## src/rtl/pico_bus_arbiter_pkg.sv

```systemverilog
// -----------------------------------------------------------------------------
// pico_bus_arbiter_pkg
// Shared types for the two-master PicoBus arbiter.
//   arb_state_e  : arbiter FSM states (IDLE, OWN0, OWN1, TURN)
//   MST0 / MST1  : master index constants, also used as read tags
//   pico_strb_t  : registered slave strobe bundle (rd, wr)
//   f_own_state  : maps a master index to its ownership state
// -----------------------------------------------------------------------------
`timescale 1ns/1ps

package pico_bus_arbiter_pkg;

   typedef enum logic [1:0] {
      ST_IDLE = 2'd0,
      ST_OWN0 = 2'd1,
      ST_OWN1 = 2'd2,
      ST_TURN = 2'd3
   } arb_state_e;

   localparam logic MST0 = 1'b0;
   localparam logic MST1 = 1'b1;

   typedef struct packed {
      logic rd;
      logic wr;
   } pico_strb_t;

   function automatic arb_state_e f_own_state(input logic idx);
      return (idx == MST1) ? ST_OWN1 : ST_OWN0;
   endfunction

endpackage

```

## src/rtl/pico_bus_rd_tag_pipe.sv

```systemverilog
// -----------------------------------------------------------------------------
// pico_bus_rd_tag_pipe
// Tracks which master issued each slave read and steers the fixed-latency
// read data back to it. A read accepted in cycle t is tagged, travels LAT
// stages, and the slave data present in cycle t+LAT is registered into the
// tagged master's rdata with a one-cycle rvalid pulse in t+LAT+1. The other
// master's rdata keeps its previous value.
//
// Ports:
//   i_clk, i_rst          clock, synchronous active-high reset
//   i_vld, i_tag          read accepted this cycle, issuing master index
//   i_data [W]            slave read data (PicoDataOut)
//   o_rdata0/o_rvalid0    master 0 read return
//   o_rdata1/o_rvalid1    master 1 read return
// -----------------------------------------------------------------------------
`timescale 1ns/1ps

module pico_bus_rd_tag_pipe
   import pico_bus_arbiter_pkg::*;
#(
   parameter int W   = 128,
   parameter int LAT = 2
) (
   input  logic         i_clk,
   input  logic         i_rst,
   input  logic         i_vld,
   input  logic         i_tag,
   input  logic [W-1:0] i_data,
   output logic [W-1:0] o_rdata0,
   output logic         o_rvalid0,
   output logic [W-1:0] o_rdata1,
   output logic         o_rvalid1
);

   logic [LAT-1:0] r_vld_p;
   logic [LAT-1:0] r_tag_p;
   logic [W-1:0]   r_rdata0;
   logic [W-1:0]   r_rdata1;
   logic           r_rvalid0;
   logic           r_rvalid1;
   logic           w_ret0;
   logic           w_ret1;

   assign w_ret0 = r_vld_p[LAT-1] && (r_tag_p[LAT-1] == MST0);
   assign w_ret1 = r_vld_p[LAT-1] && (r_tag_p[LAT-1] == MST1);

   always_ff @(posedge i_clk) begin
      if (i_rst) begin
         r_vld_p   <= '0;
         r_tag_p   <= '0;
         r_rdata0  <= '0;
         r_rdata1  <= '0;
         r_rvalid0 <= 1'b0;
         r_rvalid1 <= 1'b0;
      end else begin
         r_vld_p   <= {r_vld_p[LAT-2:0], i_vld};
         r_tag_p   <= {r_tag_p[LAT-2:0], i_tag};
         r_rvalid0 <= w_ret0;
         r_rvalid1 <= w_ret1;
         if (w_ret0) r_rdata0 <= i_data;
         if (w_ret1) r_rdata1 <= i_data;
      end
   end

   assign o_rdata0  = r_rdata0;
   assign o_rvalid0 = r_rvalid0;
   assign o_rdata1  = r_rdata1;
   assign o_rvalid1 = r_rvalid1;

endmodule

```

## src/rtl/pico_bus_arbiter.sv

```systemverilog
// -----------------------------------------------------------------------------
// pico_bus_arbiter
// Shares one PicoBus slave segment between the host stream bridge (master 0)
// and an on-chip engine (master 1). One owner at a time, round-robin between
// transactions, one TURN cycle on every release, all slave-bound signals
// registered, read data routed back to the issuing master (3-cycle latency).
//
// Optional feature: define PICOBUS_ARB_HOLD_LIMIT_EN to preempt an owner after
// MAX_HOLD cycles while the other master waits. Undefined: MAX_HOLD has no
// effect and an owner keeps the bus until it drops req.
//
// Ports:
//   PicoClk, PicoRst               clock, synchronous active-high reset
//   mK_req/mK_gnt                  request / grant (K = 0,1)
//   mK_addr/mK_rd/mK_wr/mK_wdata   master command
//   mK_rdata/mK_rvalid             master read return
//   PicoAddr/PicoRd/PicoWr/PicoDataIn  registered slave command
//   PicoDataOut                    slave read data, valid one cycle after PicoRd
//   err                            sticky protocol-error flag
// -----------------------------------------------------------------------------
`timescale 1ns/1ps

module pico_bus_arbiter
   import pico_bus_arbiter_pkg::*;
#(
   parameter int W        = 128,
   parameter int MAX_HOLD = 64
) (
   input  logic         PicoClk,
   input  logic         PicoRst,
   input  logic         m0_req,
   output logic         m0_gnt,
   input  logic [31:0]  m0_addr,
   input  logic         m0_rd,
   input  logic         m0_wr,
   input  logic [W-1:0] m0_wdata,
   output logic [W-1:0] m0_rdata,
   output logic         m0_rvalid,
   input  logic         m1_req,
   output logic         m1_gnt,
   input  logic [31:0]  m1_addr,
   input  logic         m1_rd,
   input  logic         m1_wr,
   input  logic [W-1:0] m1_wdata,
   output logic [W-1:0] m1_rdata,
   output logic         m1_rvalid,
   output logic [31:0]  PicoAddr,
   output logic         PicoRd,
   output logic         PicoWr,
   output logic [W-1:0] PicoDataIn,
   input  logic [W-1:0] PicoDataOut,
   output logic         err
);

   arb_state_e   r_state;
   arb_state_e   w_state_nxt;
   logic         r_last;
   logic         w_last_nxt;
   logic         w_gnt0;
   logic         w_gnt1;
   logic         w_hold_fire;
   pico_strb_t   r_strb;
   pico_strb_t   w_strb;
   logic [31:0]  r_addr;
   logic [W-1:0] r_wdata;
   logic         r_err;
   logic         w_err_evt;
   logic         w_tag;
   logic [31:0]  w_addr;
   logic [W-1:0] w_wdata;

   // Grants decode straight from the state register, so a grant drops in the
   // very cycle the FSM enters TURN.
   assign w_gnt0 = (r_state == ST_OWN0);
   assign w_gnt1 = (r_state == ST_OWN1);

`ifdef PICOBUS_ARB_HOLD_LIMIT_EN
   localparam int CNT_W = $clog2(MAX_HOLD + 1);
   logic [CNT_W-1:0] r_hold_cnt;
   logic             w_other_req;

   assign w_other_req = (w_gnt0 && m1_req) || (w_gnt1 && m0_req);
   assign w_hold_fire = w_other_req && (r_hold_cnt == CNT_W'(MAX_HOLD - 1));

   always_ff @(posedge PicoClk) begin
      if (PicoRst || (w_state_nxt != r_state)) r_hold_cnt <= '0;
      else if (w_other_req)                     r_hold_cnt <= r_hold_cnt + CNT_W'(1);
   end
`else
   // No preemption in this build; the compare is constant false.
   assign w_hold_fire = (MAX_HOLD < 0);
`endif

   always_comb begin
      w_state_nxt = r_state;
      w_last_nxt  = r_last;
      case (r_state)
         ST_IDLE: begin
            // Contention goes to the master that was not granted last.
            if (m0_req && m1_req) w_state_nxt = f_own_state(~r_last);
            else if (m0_req)      w_state_nxt = ST_OWN0;
            else if (m1_req)      w_state_nxt = ST_OWN1;
         end
         ST_OWN0: begin
            if (!m0_req || w_hold_fire) begin
               w_state_nxt = ST_TURN;
               w_last_nxt  = MST0;
            end
         end
         ST_OWN1: begin
            if (!m1_req || w_hold_fire) begin
               w_state_nxt = ST_TURN;
               w_last_nxt  = MST1;
            end
         end
         ST_TURN: begin
            if ((r_last == MST0) ? m1_req : m0_req)      w_state_nxt = f_own_state(~r_last);
            else if ((r_last == MST0) ? m0_req : m1_req) w_state_nxt = f_own_state(r_last);
            else                                         w_state_nxt = ST_IDLE;
         end
         default: w_state_nxt = ST_IDLE;
      endcase
   end

   // Command acceptance: only the owner's strobes reach the bus. rd+wr together
   // forwards the write and drops the read; any strobe without grant is dropped.
   always_comb begin
      w_strb    = '0;
      w_addr    = m0_addr;
      w_wdata   = m0_wdata;
      w_tag     = MST0;
      w_err_evt = 1'b0;
      if (w_gnt1) begin
         w_addr  = m1_addr;
         w_wdata = m1_wdata;
         w_tag   = MST1;
      end
      if (w_gnt0) begin
         w_strb.wr = m0_wr;
         w_strb.rd = m0_rd && !m0_wr;
      end else if (w_gnt1) begin
         w_strb.wr = m1_wr;
         w_strb.rd = m1_rd && !m1_wr;
      end
      if ((!w_gnt0 && (m0_rd || m0_wr)) || (w_gnt0 && m0_rd && m0_wr)) w_err_evt = 1'b1;
      if ((!w_gnt1 && (m1_rd || m1_wr)) || (w_gnt1 && m1_rd && m1_wr)) w_err_evt = 1'b1;
   end

   always_ff @(posedge PicoClk) begin
      if (PicoRst) begin
         r_state <= ST_IDLE;
         r_last  <= MST1;
         r_strb  <= '0;
         r_addr  <= '0;
         r_wdata <= '0;
         r_err   <= 1'b0;
      end else begin
         r_state <= w_state_nxt;
         r_last  <= w_last_nxt;
         r_strb  <= w_strb;
         if (w_strb.rd || w_strb.wr) r_addr  <= w_addr;
         if (w_strb.wr)              r_wdata <= w_wdata;
         if (w_err_evt)              r_err   <= 1'b1;
      end
   end

   pico_bus_rd_tag_pipe #(
      .W   (W),
      .LAT (2)
   ) u_rd_tag_pipe (
      .i_clk     (PicoClk),
      .i_rst     (PicoRst),
      .i_vld     (w_strb.rd),
      .i_tag     (w_tag),
      .i_data    (PicoDataOut),
      .o_rdata0  (m0_rdata),
      .o_rvalid0 (m0_rvalid),
      .o_rdata1  (m1_rdata),
      .o_rvalid1 (m1_rvalid)
   );

   assign m0_gnt     = w_gnt0;
   assign m1_gnt     = w_gnt1;
   assign PicoAddr   = r_addr;
   assign PicoRd     = r_strb.rd;
   assign PicoWr     = r_strb.wr;
   assign PicoDataIn = r_wdata;
   assign err        = r_err;

endmodule

```

## config.mk

```make
export PLATFORM = ihp-sg13g2
export DESIGN_NAME = pico_bus_arbiter
export DESIGN_NICKNAME = d
export VERILOG_FILES = /design/src/rtl/pico_bus_arbiter_pkg.sv /design/src/rtl/pico_bus_rd_tag_pipe.sv /design/src/rtl/pico_bus_arbiter.sv
export SDC_FILE = /design/constraint.sdc
export NUM_CORES = 1
export LEC_CHECK = 0
export BUFFER_PORTS_ARGS = -buffer_cell sg13g2_buf_4
export CAP_MARGIN = 20
export CORE_MARGIN = 20
export CORE_UTILIZATION = 50
export DETAILED_ROUTE_END_ITERATION = 8
export PLACE_DENSITY = 0.8
export SLEW_MARGIN = 5
export SYNTH_ARGS = -nofsm -noshare
export SYNTH_HDL_FRONTEND = slang
export SYNTH_HIERARCHICAL = 1
export SYNTH_SLANG_ARGS = --single-unit
export TNS_END_PERCENT = 1
```

## constraint.sdc

```tcl
create_clock -name PicoClk -period 1.4 [get_ports PicoClk]
set_clock_uncertainty 0.1 [all_clocks]
set_input_delay 0.07 -clock PicoClk [delete_from_list [all_inputs] [get_ports PicoClk]]
set_output_delay 0.07 -clock PicoClk [all_outputs]
set_load 0.01 [all_outputs]
```

==> results of run 1 <==
-- where the power goes --
part           internal [mW]  switching [mW]
registers               17.3           0.337
logic                   3.09            2.60
clock network           6.76            3.81
total                   27.2            6.75
-- repair_timing --
| item | in CTS | in global routing |
|---|---|---|
| endpoints found under the setup margin | 37 | 146 |
| hold endpoints to repair | 413 | 0 |
| gates resized for setup | 9 | 58 |
| hold buffers | 438 | 0 |
| pin swaps | 1 | 6 |
| setup buffers | 4 | 9 |
-- state kept, by name, summed over array words and instances, names as in the netlist --
register	flops
u_rd_tag_pipe/o_rdata1	128
u_rd_tag_pipe/r_tag_p	2
PicoWr	1
PicoAddr	32
u_rd_tag_pipe/o_rvalid1	1
r_last	1
u_rd_tag_pipe/r_vld_p	2
PicoRd	1
u_rd_tag_pipe/o_rdata0	128
u_rd_tag_pipe/o_rvalid0	1
PicoDataIn	128
r_state	2
err	1
-- cells by family (layout without fill, tap and decap cells) --
group / Yosys count / after routing / synth area share [%]
other: 2 / 428 / 0.03532
flip-flops: 428 / 428 / 51.03
AND/OR/NAND/NOR: 887 / 887 / 22.28
AO/OA/AOI/OAI: 16 / 16 / 0.3840
buffers and inverters: 154 / 1669 / 7.908
multiplexers: 416 / 416 / 18.37
-- layout by cell type (no fill, tap or decap) --
cell type      instances
buf_1                154
buf_16                65
nand2_2                1
nor2b_2                4
buf_8                 32
buf_2                 69
a21o_1                 1
nor2_2               210
and2_1                 2
nor2_1                84
mux2_1               416
nand2b_1               1
or2_1                  2
dfrbpq_2               1
tiehi                428
buf_4                905
nor3_1                28
nand2b_2               2
dfrbpq_1             427
nand2_1                1
a221oi_1               1
nor2b_1              418
nor3_2               132
o21ai_1                8
dlygate4sd3_1        438
nand3b_1               2
a22oi_1                2
inv_2                  1
inv_4                  2
a21oi_1                4
inv_1                  3
-- per-layer routing --
metal	share of wire (%)	wire length [um]	GRT usage (%)	up-vias
Metal1	-	-	-	10120
Metal2	47	73640	42.49	11250
Metal3	44	68210	27.73	1398
Metal4	8.6	13400	1.859	53
Metal5	0.57	888	0.1692	-
-- layout make-up --
type | instances | area (um2) | share of cell area [%]
inverter | 5 | 34.47 | 0.05159
tie | 428 | 3106 | 4.648
clock inverter | 1 | 10.89 | 0.01629
timing repair buffer | 1598 | 22790 | 34.10
sequential | 428 | 20970 | 31.38
multi-input combinational | 1319 | 16970 | 25.40
clock buffer | 65 | 2948 | 4.412
-- worst min-delay path, delay by kind of cell --
kind,cells,cell delay (ps)
multiplexers,1,150
AND/OR/NAND/NOR,2,90
buffers and inverters,1,60
-- per-stage QoR --
| step | instance area [um2] | utilization (%) | hold WS [ps] |
|---|---|---|---|
| 4_1_cts | 66440 | 81.92 | 0.04965 |
| 3_5_place_dp | 56270 | 69.38 | 152.1 |
| 6_report | 66830 | 82.40 | 30.56 |
| 2_1_floorplan | 44180 | - | 87.18 |
| 3_3_place_gp | 56260 | 69.37 | 148.7 |
| 5_1_grt | 66830 | 82.40 | 10.01 |
-- worst paths after layout --
kind | slack, ps | depth (start not counted) | end | start
max | -90 | 10 | PicoDataIn[26] | r_state[0]
min reg2reg | 160 | 1 | u_rd_tag_pipe/r_vld_p[1] | u_rd_tag_pipe/r_vld_p[0]
min | 30 | 4 | PicoDataIn[76] | m0_wdata[76]
max reg2reg | -90 | 10 | PicoDataIn[26] | r_state[0]
==> results by group, run 1 <==
Run status
  – Status: finished with violations
  – Failing checks: setup timing

Global route
  – Vias in the first global route: between 20000 and 25000
  – First-pass GRT wire length: between 200 and 250 mm
  – Tot GR Track Use: 17.65%
  – GRT Residual Overflow: 0
  – Initial antenna violation count: 0
  – Largest net degree at the start of global routing: 9

Timing
  – Minimum clock period: 1495 ps
  – Pins Over Slew Limit: 0
  – Sum Neg Setup Slack: -931.3 ps
  – Worst-margin pin slew: around 330 ps
  – RSZ-0062 raised after global routing: true
  – Final setup fails: 27
  – Fmax: 669.0 MHz
  – Setup ws final: -94.71 ps
  – Final Hold Vio Count: 0
  – Number of max-fanout violations in the final report: 0
  – Slew Limit Headroom: 87.01%
  – Period utilization: 106.8%

Detailed routing
  – Routed len/inst: 40.62 um
  – Antenna viol nets, final: 0
  – Vias per std cell: slightly below 6
  – Vias post-DR: 22820
  – DR iter-0 viols: 1952
  – Final wirelength: 156.1 mm
  – Drt drc: 0
  – TritonRoute pass-1 iters: 5

Synthesis
  – Syn_area_per_cell: 21.59 um2
  – Synth Register Bits: 428
  – Post-Synthesis Cells: 1903
  – Synthesized area: roughly 41000 um2
  – Top cell type's share of synthesized area: 51.03%
  – Count of cell types in the netlist: 28
  – Leading area contributor after synthesis: dfrbpq_1
  – Most frequent cell after synthesis: dfrbpq_1
  – Most instantiated cells after synthesis: dfrbpq_1 (428), nor2b_1 (421), mux2_1 (416)
  – Largest cells by area after synthesis: dfrbpq_1 (51%), mux2_1 (18%), nor2b_1 (9.3%), nor2_2 (5.5%), nor3_2 (4.8%)
  – Post-synthesis sequential area ratio: 51.03%
  – Synthesis Warnings: 4
  – Post-synth top flop: dfrbpq_1

Critical path
  – Worst Path Buf+Inv: 6
  – Worst setup EP type: flop
  – CP Cell Sequence: nand2b_2 > buf_2 > inv_4 > a22oi_1 > buf_8 > buf_1 > buf_8 > buf_8 > nor2_2 > nor3_2
  – CP arrival: ~1500 ps
  – Crit-path max FO: 8
  – Worst Setup Path Type: flop to flop
  – Worst path slowest cell: dfrbpq_1
  – Critical path launch point type: flop
  – WP data required: 1440 ps
  – CP top delay family: buffers and inverters
  – Slowest stage delay, CP: 180 ps
  – CP most frequent cell: buf_8

Cells and area
  – FILL cells: 2383
  – Final nets: 4299
  – Layout Cells excl Fill: 3844
  – Ant. Diodes: 0
  – Synth-to-layout area growth: 62.64%
  – Layout cell share with drive strength beyond 1: around 37%

Floorplan
  – # Taps: 0
  – IO Count: 879
  – Initial Utilization: 50.66%
  – DIE HEIGHT: 326.7 um
  – Die width: 326.7 um
  – # rows: 75
  – Die ar.: 106700 um2
  – Core area: just over 80000 um2

Placement
  – DP HPWL: 99.90 mm
  – Post-placement cell count: 3327
  – Pre-CTS WS: -115.3 ps
  – Port Buffers: between 800 and 900
  – Final GP Congestion: between 0.6 and 0.7

Clock network
  – Clock slew seen by the registers of the worst setup and hold paths: 30 ps
  – Clock Sinks: 428
  – CTS tree: done
  – Worst-Skew Late Latency: 290 ps
  – CTS root buffer: buf_16
  – H-Tree Depth: 3
  – CTS Buffer Depth: 3
  – Cts bufs inserted: 63

Pwr
  – PD cells: 507.8 nW/um2
  – Leakage Power: ~1700 nW
  – Final Total Pwr: 33.93 mW
  – Worst IR Drop VDD: 0.01117 V

Hold path
  – Worst min path class: input pin to flop

Flow run
  – Max Cap Violations: 0
Power figures use the tool's default switching activity.
==> inputs of run 2 (changes only) <==
--- a/config.mk
+++ b/config.mk
@@ -9,8 +9,10 @@
 export CAP_MARGIN = 20
 export CORE_MARGIN = 20
 export CORE_UTILIZATION = 50
+export CTS_CLUSTER_SIZE = 7
 export DETAILED_ROUTE_END_ITERATION = 8
 export PLACE_DENSITY = 0.8
+export SETUP_SLACK_MARGIN = 0.5
 export SLEW_MARGIN = 5
 export SYNTH_ARGS = -nofsm -noshare
 export SYNTH_HDL_FRONTEND = slang
==> run 2 against run 1 <==
Compared with the run above: the run ends with fanout limit, setup timing unresolved; first-iteration DRC count increased by 26%; utilization increased by 4.1 points; final cell count increased by 1.7%; die area unchanged; sequential power about the same; register-to-register slack about the same; clock power increased by 21%; critical path type unchanged; largest cell class unchanged.
==> results by group, run 2 (synthesis gave the netlist of run 1 again) <==
Critical path
  – Crit-path max FO: 8 (unchanged)
  – Critical path launch point type: flop
  – R2R depth: 11 (+1)
  – CP arrival: 1520 ps (-20 ps)
  – Worst Setup Path Type: flop to flop
  – WP data required: 1440 ps (about the same)
  – Worst setup EP type: flop

Clock network
  – Clock Sinks: 428 (unchanged)
  – CTS Buffer Depth: 3 (unchanged)
  – CTS root buffer: buf_16
  – CTS tree: done
  – Cts bufs inserted: 79 (+25%)
  – Clock slew seen by the registers of the worst setup and hold paths: 30 ps (about the same)
  – H-Tree Depth: 4 (+1)
  – Worst-Skew Late Latency: 310 ps (+20 ps)

Cells and area
  – Utilization after layout: 86.53% (+4.1 points)
  – Final nets: 4361 (+1.4%)
  – Highest-count cells in the layout ignoring fill and taps: buf_4 (891), dlygate4sd3_1 (456), tiehi (428), dfrbpq_1 (418), nor2b_1 (411)
  – Commonest non-fill, non-tap cell in the layout: buf_4
  – Layout cell share with drive strength beyond 1: 39.51% (+2.5 points)
  – Ant. Diodes: 0 (unchanged)
  – FILL cells: 1946 (-18%)
  – Final Cell Area: 70180 um2 (+5.0%)
  – Synth-to-layout area growth: 70.80%

Floorplan
  – Core area: 81100 um2 (unchanged)
  – # Taps: 0 (unchanged)
  – Die ar.: 106700 um2 (unchanged)
  – IO Count: 879 (unchanged)
  – Initial Utilization: 50.66% (unchanged)
  – # rows: 75 (unchanged)
  – DIE HEIGHT: 326.7 um (unchanged)
  – Die width: 326.7 um (unchanged)

Timing
  – Slew Limit Headroom: 86.03% (-0.98 points)
  – Pins Over Slew Limit: 0 (unchanged)
  – Final setup fails: 10 (-63%)
  – Number of max-fanout violations in the final report: 1 (+1)
  – Sum Neg Setup Slack: -229.0 ps (+702.2 ps)
  – Period utilization: 105.9% (-0.90 points)
  – Worst-margin pin slew: 350.2 ps (+24.59 ps)
  – Minimum clock period: 1482 ps (-12.59 ps)
  – Setup ws final: -82.12 ps (+12.59 ps)
  – Fmax: 674.7 MHz (+0.85%)
  – RSZ-0062 raised after global routing: true
  – Final Hold Vio Count: 0 (unchanged)

Placement
  – Port Buffers: 878 (unchanged)
  – DP HPWL: 100.6 mm (+0.75%)
  – Placed instance area: 56570 um2 (+0.54%)
  – Final GP Congestion: 0.6943 (-0.37%)

Run status
  – Status: finished with violations
  – Failing checks: fanout limit, setup timing

Global route
  – Largest net degree at the start of global routing: 17 (+8)
  – Initial antenna violation count: 0 (unchanged)
  – Tot GR Track Use: 18.65% (+1.0 points)
  – Vias in the first global route: 23680 (+3.5%)
  – GRT Residual Overflow: 0 (unchanged)
  – First-pass GRT wire length: 219.1 mm (+5.3%)

Pwr
  – PD cells: 526.2 nW/um2 (+3.6%)
  – Worst IR Drop VDD: 0.01641 V (+47%)
  – Final Total Pwr: 36.93 mW (+8.8%)
  – Leakage Power: 1652 nW (-4.3%)

Detailed routing
  – Routed len/inst: 44.50 um (+9.6%)
  – TritonRoute pass-1 iters: 5 (unchanged)
  – DR iter-0 viols: 2460 (+26%)
  – Final wirelength: 174.0 mm (+11%)
  – Vias per std cell: 6.191 (+4.3%)
  – Antenna viol nets, final: 0 (unchanged)
  – Vias post-DR: 24210 (+6.1%)
  – Drt drc: 0 (unchanged)

Hold path
  – Worst min path class: input pin to flop
  – Hold path cells: 4 (unchanged)

Flow run
  – Max Cap Violations: 0 (unchanged)
run 2: cell count changes in the layout (fill, tap and decap cells not counted), moves of 9 or more:
cell / previous run / this run
nor2_2: 210 / 220
buf_4: 905 / 891
buf_2: 69 / 57
buf_1: 154 / 127
buf_16: 65 / 111
dfrbpq_1: 427 / 418
buf_8: 32 / 87
nor3_1: 28 / 13
nor3_2: 132 / 147
nor2_1: 84 / 74
dlygate4sd3_1: 438 / 456
dfrbpq_2: 1 / 10
run 2: final timing paths:
kind | end | from | slack [ps]
max reg2reg | PicoAddr[21] | r_state[0] | -80
min | PicoDataIn[49] | PicoRst | 60
min reg2reg | u_rd_tag_pipe/r_tag_p[1] | u_rd_tag_pipe/r_tag_p[0] | 160
max | PicoAddr[21] | r_state[0] | -80
run 2: power by group:
part           switching [mW]  internal, mW  total, mW
Sequential              0.380          17.3       17.7
Clock                    4.31          8.53       12.8
Combinational            2.88          3.48       6.36
Total                    7.57          29.4       36.9
run 2: through the flow:
stage	setup WS [ps]	hold WS [ps]	instances
after floorplan	309.9	87.18	2329
after global placement	13.87	150.3	3334
after detailed placement	-560.0	155.7	3342
after CTS	80.75	-15.41	3895
after global routing	-152.7	57.24	3910
final	-82.12	62.22	3910
run 2: layout make-up:
class	count	area [um2]	area share, %
Inverter	5	34.47	0.04912
Clock inverter	1	5.443	0.007756
Tie cell	428	3106	4.426
Sequential cell	428	20990	29.90
Multi-Input combinational cell	1319	17150	24.43
Timing Repair Buffer	1644	25160	35.85
Clock buffer	85	3741	5.331
run 2: worst max-delay path: stages, from the launching register on:
cell and delay [ps]:
dfrbpq_2 190, nand2b_1 80, buf_4 100, inv_4 30, a22oi_1 70, buf_2 120, buf_8 110, buf_8 90
buf_8 80, buf_2 90, nor2_1 70, nor3_1 180
run 2: routing by layer:
metal / track usage, % / vias up / wire length, um / part of all wire, %
Metal3: 29.00 / 1861 / 73690 / 42
Metal2: 44.71 / 12000 / 80620 / 46
Metal5: 0.2044 / - / 1517 / 0.87
Metal1: - / 10260 / - / -
Metal4: 2.492 / 82 / 18180 / 10
run 2: what timing repair did:
| action | 4_1_cts | 5_1_grt |
|---|---|---|
| endpoints found under the hold margin | 422 | 2 |
| setup endpoints to repair | 418 | 431 |
| setup buffers | 15 | 11 |
| gates cloned | 0 | 0 |
| hold buffers | 452 | 4 |
| gates resized for setup | 82 | 230 |
| pin swaps | 9 | 53 |
==> inputs of run 3 (changes only) <==
--- a/config.mk
+++ b/config.mk
@@ -7,12 +7,13 @@
 export LEC_CHECK = 0
 export BUFFER_PORTS_ARGS = -buffer_cell sg13g2_buf_4
 export CAP_MARGIN = 20
+export CORE_ASPECT_RATIO = 0.6
 export CORE_MARGIN = 20
 export CORE_UTILIZATION = 50
 export CTS_CLUSTER_SIZE = 7
 export DETAILED_ROUTE_END_ITERATION = 8
 export PLACE_DENSITY = 0.8
-export SETUP_SLACK_MARGIN = 0.5
+export SETUP_SLACK_MARGIN = 0.15
 export SLEW_MARGIN = 5
 export SYNTH_ARGS = -nofsm -noshare
 export SYNTH_HDL_FRONTEND = slang
==> run 3 against run 2 <==
Compared with the run above: the run ends with fanout limit unresolved; total power is 2.6% lower; routed wire length is 12% lower; register-to-register slack improved by 100 ps; utilization fell by 3.1 points; critical path depth fell by 2; non-clock buffer count decreased by 42; count of clock-buffer cells in the layout fell by 3; worst setup slack improved by 100 ps; first-iteration DRC count decreased by 15%.
==> results by group, run 3 (synthesis gave the netlist of run 1 again) <==
Floorplan
  – Core area: 81030 um2 (about the same)
  – DIE HEIGHT: 262.1 um (-20%)
  – # rows: 58 (-23%)
  – Die width: 410.1 um (+26%)
  – IO Count: 879 (unchanged)
  – Initial Utilization: 50.71% (about the same)
  – # Taps: 0 (unchanged)
  – Die ar.: 107500 um2 (+0.70%)

Pwr
  – Net Sw Frac: 19.61% (-0.89 points)
  – Share of total power in the clock network: 35.6% (+0.8 points)
  – Sw Pwr: 7.055 mW (-6.8%)
  – PD cells: 531.8 nW/um2 (+1.1%)
  – Worst IR Drop VDD: 0.01115 V (-32%)
  – Internal power: 28.91 mW (-1.5%)
  – Final Total Pwr: 35.97 mW (-2.6%)
  – Comb pwr share: 15.4% (-1.8 points)
  – Sequential power share: 49.1% (+1.1 points)
  – Leakage Power: 1659 nW (+0.40%)

Detailed routing
  – Vias post-DR: 22930 (-5.3%)
  – DR iter-0 viols: 2085 (-15%)
  – Drt drc: 0 (unchanged)
  – Vias per std cell: 5.933 (-4.2%)
  – Antenna viol nets, final: 0 (unchanged)
  – TritonRoute pass-1 iters: 5 (unchanged)
  – Final wirelength: 152.8 mm (-12%)
  – Routed len/inst: 39.53 um (-11%)

Critical path
  – Crit-path max FO: 8 (unchanged)
  – Levels on crit path: 9 (-2)
  – Critical path launch point type: flop
  – Worst Setup Path Type: flop to flop
  – Worst path slowest cell: nor3_1
  – R2R depth: 9 (-2)
  – CP top delay family: buffers and inverters
  – Worst Path Buf+Inv: 5 (-2)
  – CP Cell Sequence: nand2b_2 > buf_8 > inv_4 > a22oi_1 > buf_8 > buf_16 > buf_16 > nor2b_1 > nor3_1
  – CP arrival: 1430 ps (-90 ps)
  – Slowest stage delay, CP: 190 ps (about the same)
  – Flop2flop setup slack: 20 ps (+100 ps)
  – WP data required: 1440 ps (about the same)
  – Worst setup EP type: flop

Timing
  – Pins Over Slew Limit: 0 (unchanged)
  – Number of max-fanout violations in the final report: 1 (unchanged)
  – Final Hold Vio Count: 0 (unchanged)
  – Period utilization: 98.73% (-7.1 points)
  – Sum Neg Setup Slack: 0 ps (+229.0 ps)
  – Minimum clock period: 1382 ps (-99.94 ps)
  – Setup ws final: 17.82 ps (+99.94 ps)
  – RSZ-0062 raised after global routing: true
  – Final setup fails: 0 (-10)
  – Fmax: 723.5 MHz (+7.2%)
  – Slew Limit Headroom: 89.32% (+3.3 points)
  – Worst-margin pin slew: 267.8 ps (-82.35 ps)

Placement
  – Placed instance area: 56250 um2 (-0.58%)
  – Post-placement cell count: 3321 (-0.63%)
  – DP HPWL: 107.2 mm (+6.5%)
  – Port Buffers: 878 (unchanged)
  – Pre-CTS WS: -19.48 ps (+540.5 ps)
  – Final GP Congestion: 0.5884 (-15%)

Cells and area
  – Commonest non-fill, non-tap cell in the layout: buf_4
  – Ant. Diodes: 0 (unchanged)
  – Highest-count cells in the layout ignoring fill and taps: buf_4 (887), dlygate4sd3_1 (450), tiehi (428), dfrbpq_1 (427)
  – Layout cell share with drive strength beyond 1: 36.53% (-3.0 points)
  – Synth-to-layout area growth: 64.60%
  – Layout Cells excl Fill: 3865 (-1.2%)
  – Final Cell Area: 67640 um2 (-3.6%)
  – Final nets: 4319 (-0.96%)
  – FILL cells: 2488 (+28%)

Clock network
  – CTS root buffer: buf_16
  – Cts bufs inserted: 79 (unchanged)
  – Clock slew seen by the registers of the worst setup and hold paths: 30 ps (about the same)
  – Clock Sinks: 428 (unchanged)
  – CTS Buffer Depth: 3 (unchanged)
  – H-Tree Depth: 4 (unchanged)
  – CTS tree: done
  – Worst-Skew Late Latency: 310 ps (about the same)

Global route
  – Initial antenna violation count: 1 (+1)
  – GRT Residual Overflow: 0 (unchanged)
  – Tot GR Track Use: 17.56% (-1.1 points)
  – First-pass GRT wire length: 206.9 mm (-5.6%)
  – Vias in the first global route: 22600 (-4.5%)
  – Largest net degree at the start of global routing: 17 (unchanged)

Hold path
  – Worst min path class: input pin to flop
  – Hold path cells: 4 (unchanged)

Run status
  – Failing checks: fanout limit
  – Status: finished with violations

Flow run
  – Max Cap Violations: 0 (unchanged)
## run 3: metal layers
| layer | track usage (%) | up-vias | wire, um | part of all wire (%) |
|---|---|---|---|---|
| Metal1 | - | 10160 | - | - |
| Metal2 | 48.90 | 11270 | 85320 | 56 |
| Metal3 | 20.56 | 1492 | 49100 | 32 |
| Metal4 | 4.028 | 12 | 18300 | 12 |
| Metal5 | 0 | - | 84 | 0.055 |
## run 3: power by group through the flow
stage	sequential (mW)	combinational [mW]	clock [mW]
3_5_place_dp	17.7	4.26	0
6_report	17.7	5.52	12.8
5_1_grt	17.7	5.78	13.3
3_3_place_gp	17.7	4.20	0
2_1_floorplan	17.8	2.38	0
4_1_cts	17.6	5.19	12.6
## run 3: final timing paths
check                            from                        to
max                        r_state[0]              PicoAddr[16]
min                      m1_wdata[65]            PicoDataIn[65]
min reg2reg  u_rd_tag_pipe/r_tag_p[0]  u_rd_tag_pipe/r_tag_p[1]
max reg2reg                r_state[0]              PicoAddr[16]
## run 3: through the flow
step                hold WS [ps]  util (%)
floorplan                  87.18         -
global placement           150.3     69.41
detailed placement         153.9     69.41
CTS                        4.578     83.31
global route               8.518     83.47
finish                     34.71     83.47
## run 3: what timing repair did
item,in CTS,in global routing
setup endpoints to repair,182,200
gates resized for setup,24,13
pin swaps,1,4
hold buffers,450,0
hold endpoints to repair,420,0
setup buffers,8,3
## run 3: worst min-delay path, delay by kind of cell
family,cells,cell delay (ps)
and+or+nand+nor,2,130
buffers and inverters,1,70
muxes,1,140
## run 3: area by class of cell
cell class / count / area, um2 / share of cell area, %
Timing Repair Buffer: 1602 / 22850 / 33.78
Sequential cell: 428 / 20970 / 31.00
Clock buffer: 82 / 3720 / 5.499
Multi-Input combinational cell: 1319 / 16960 / 25.07
Tie cell: 428 / 3106 / 4.593
Inverter: 5 / 34.47 / 0.05097
Clock inverter: 1 / 5.443 / 0.008048
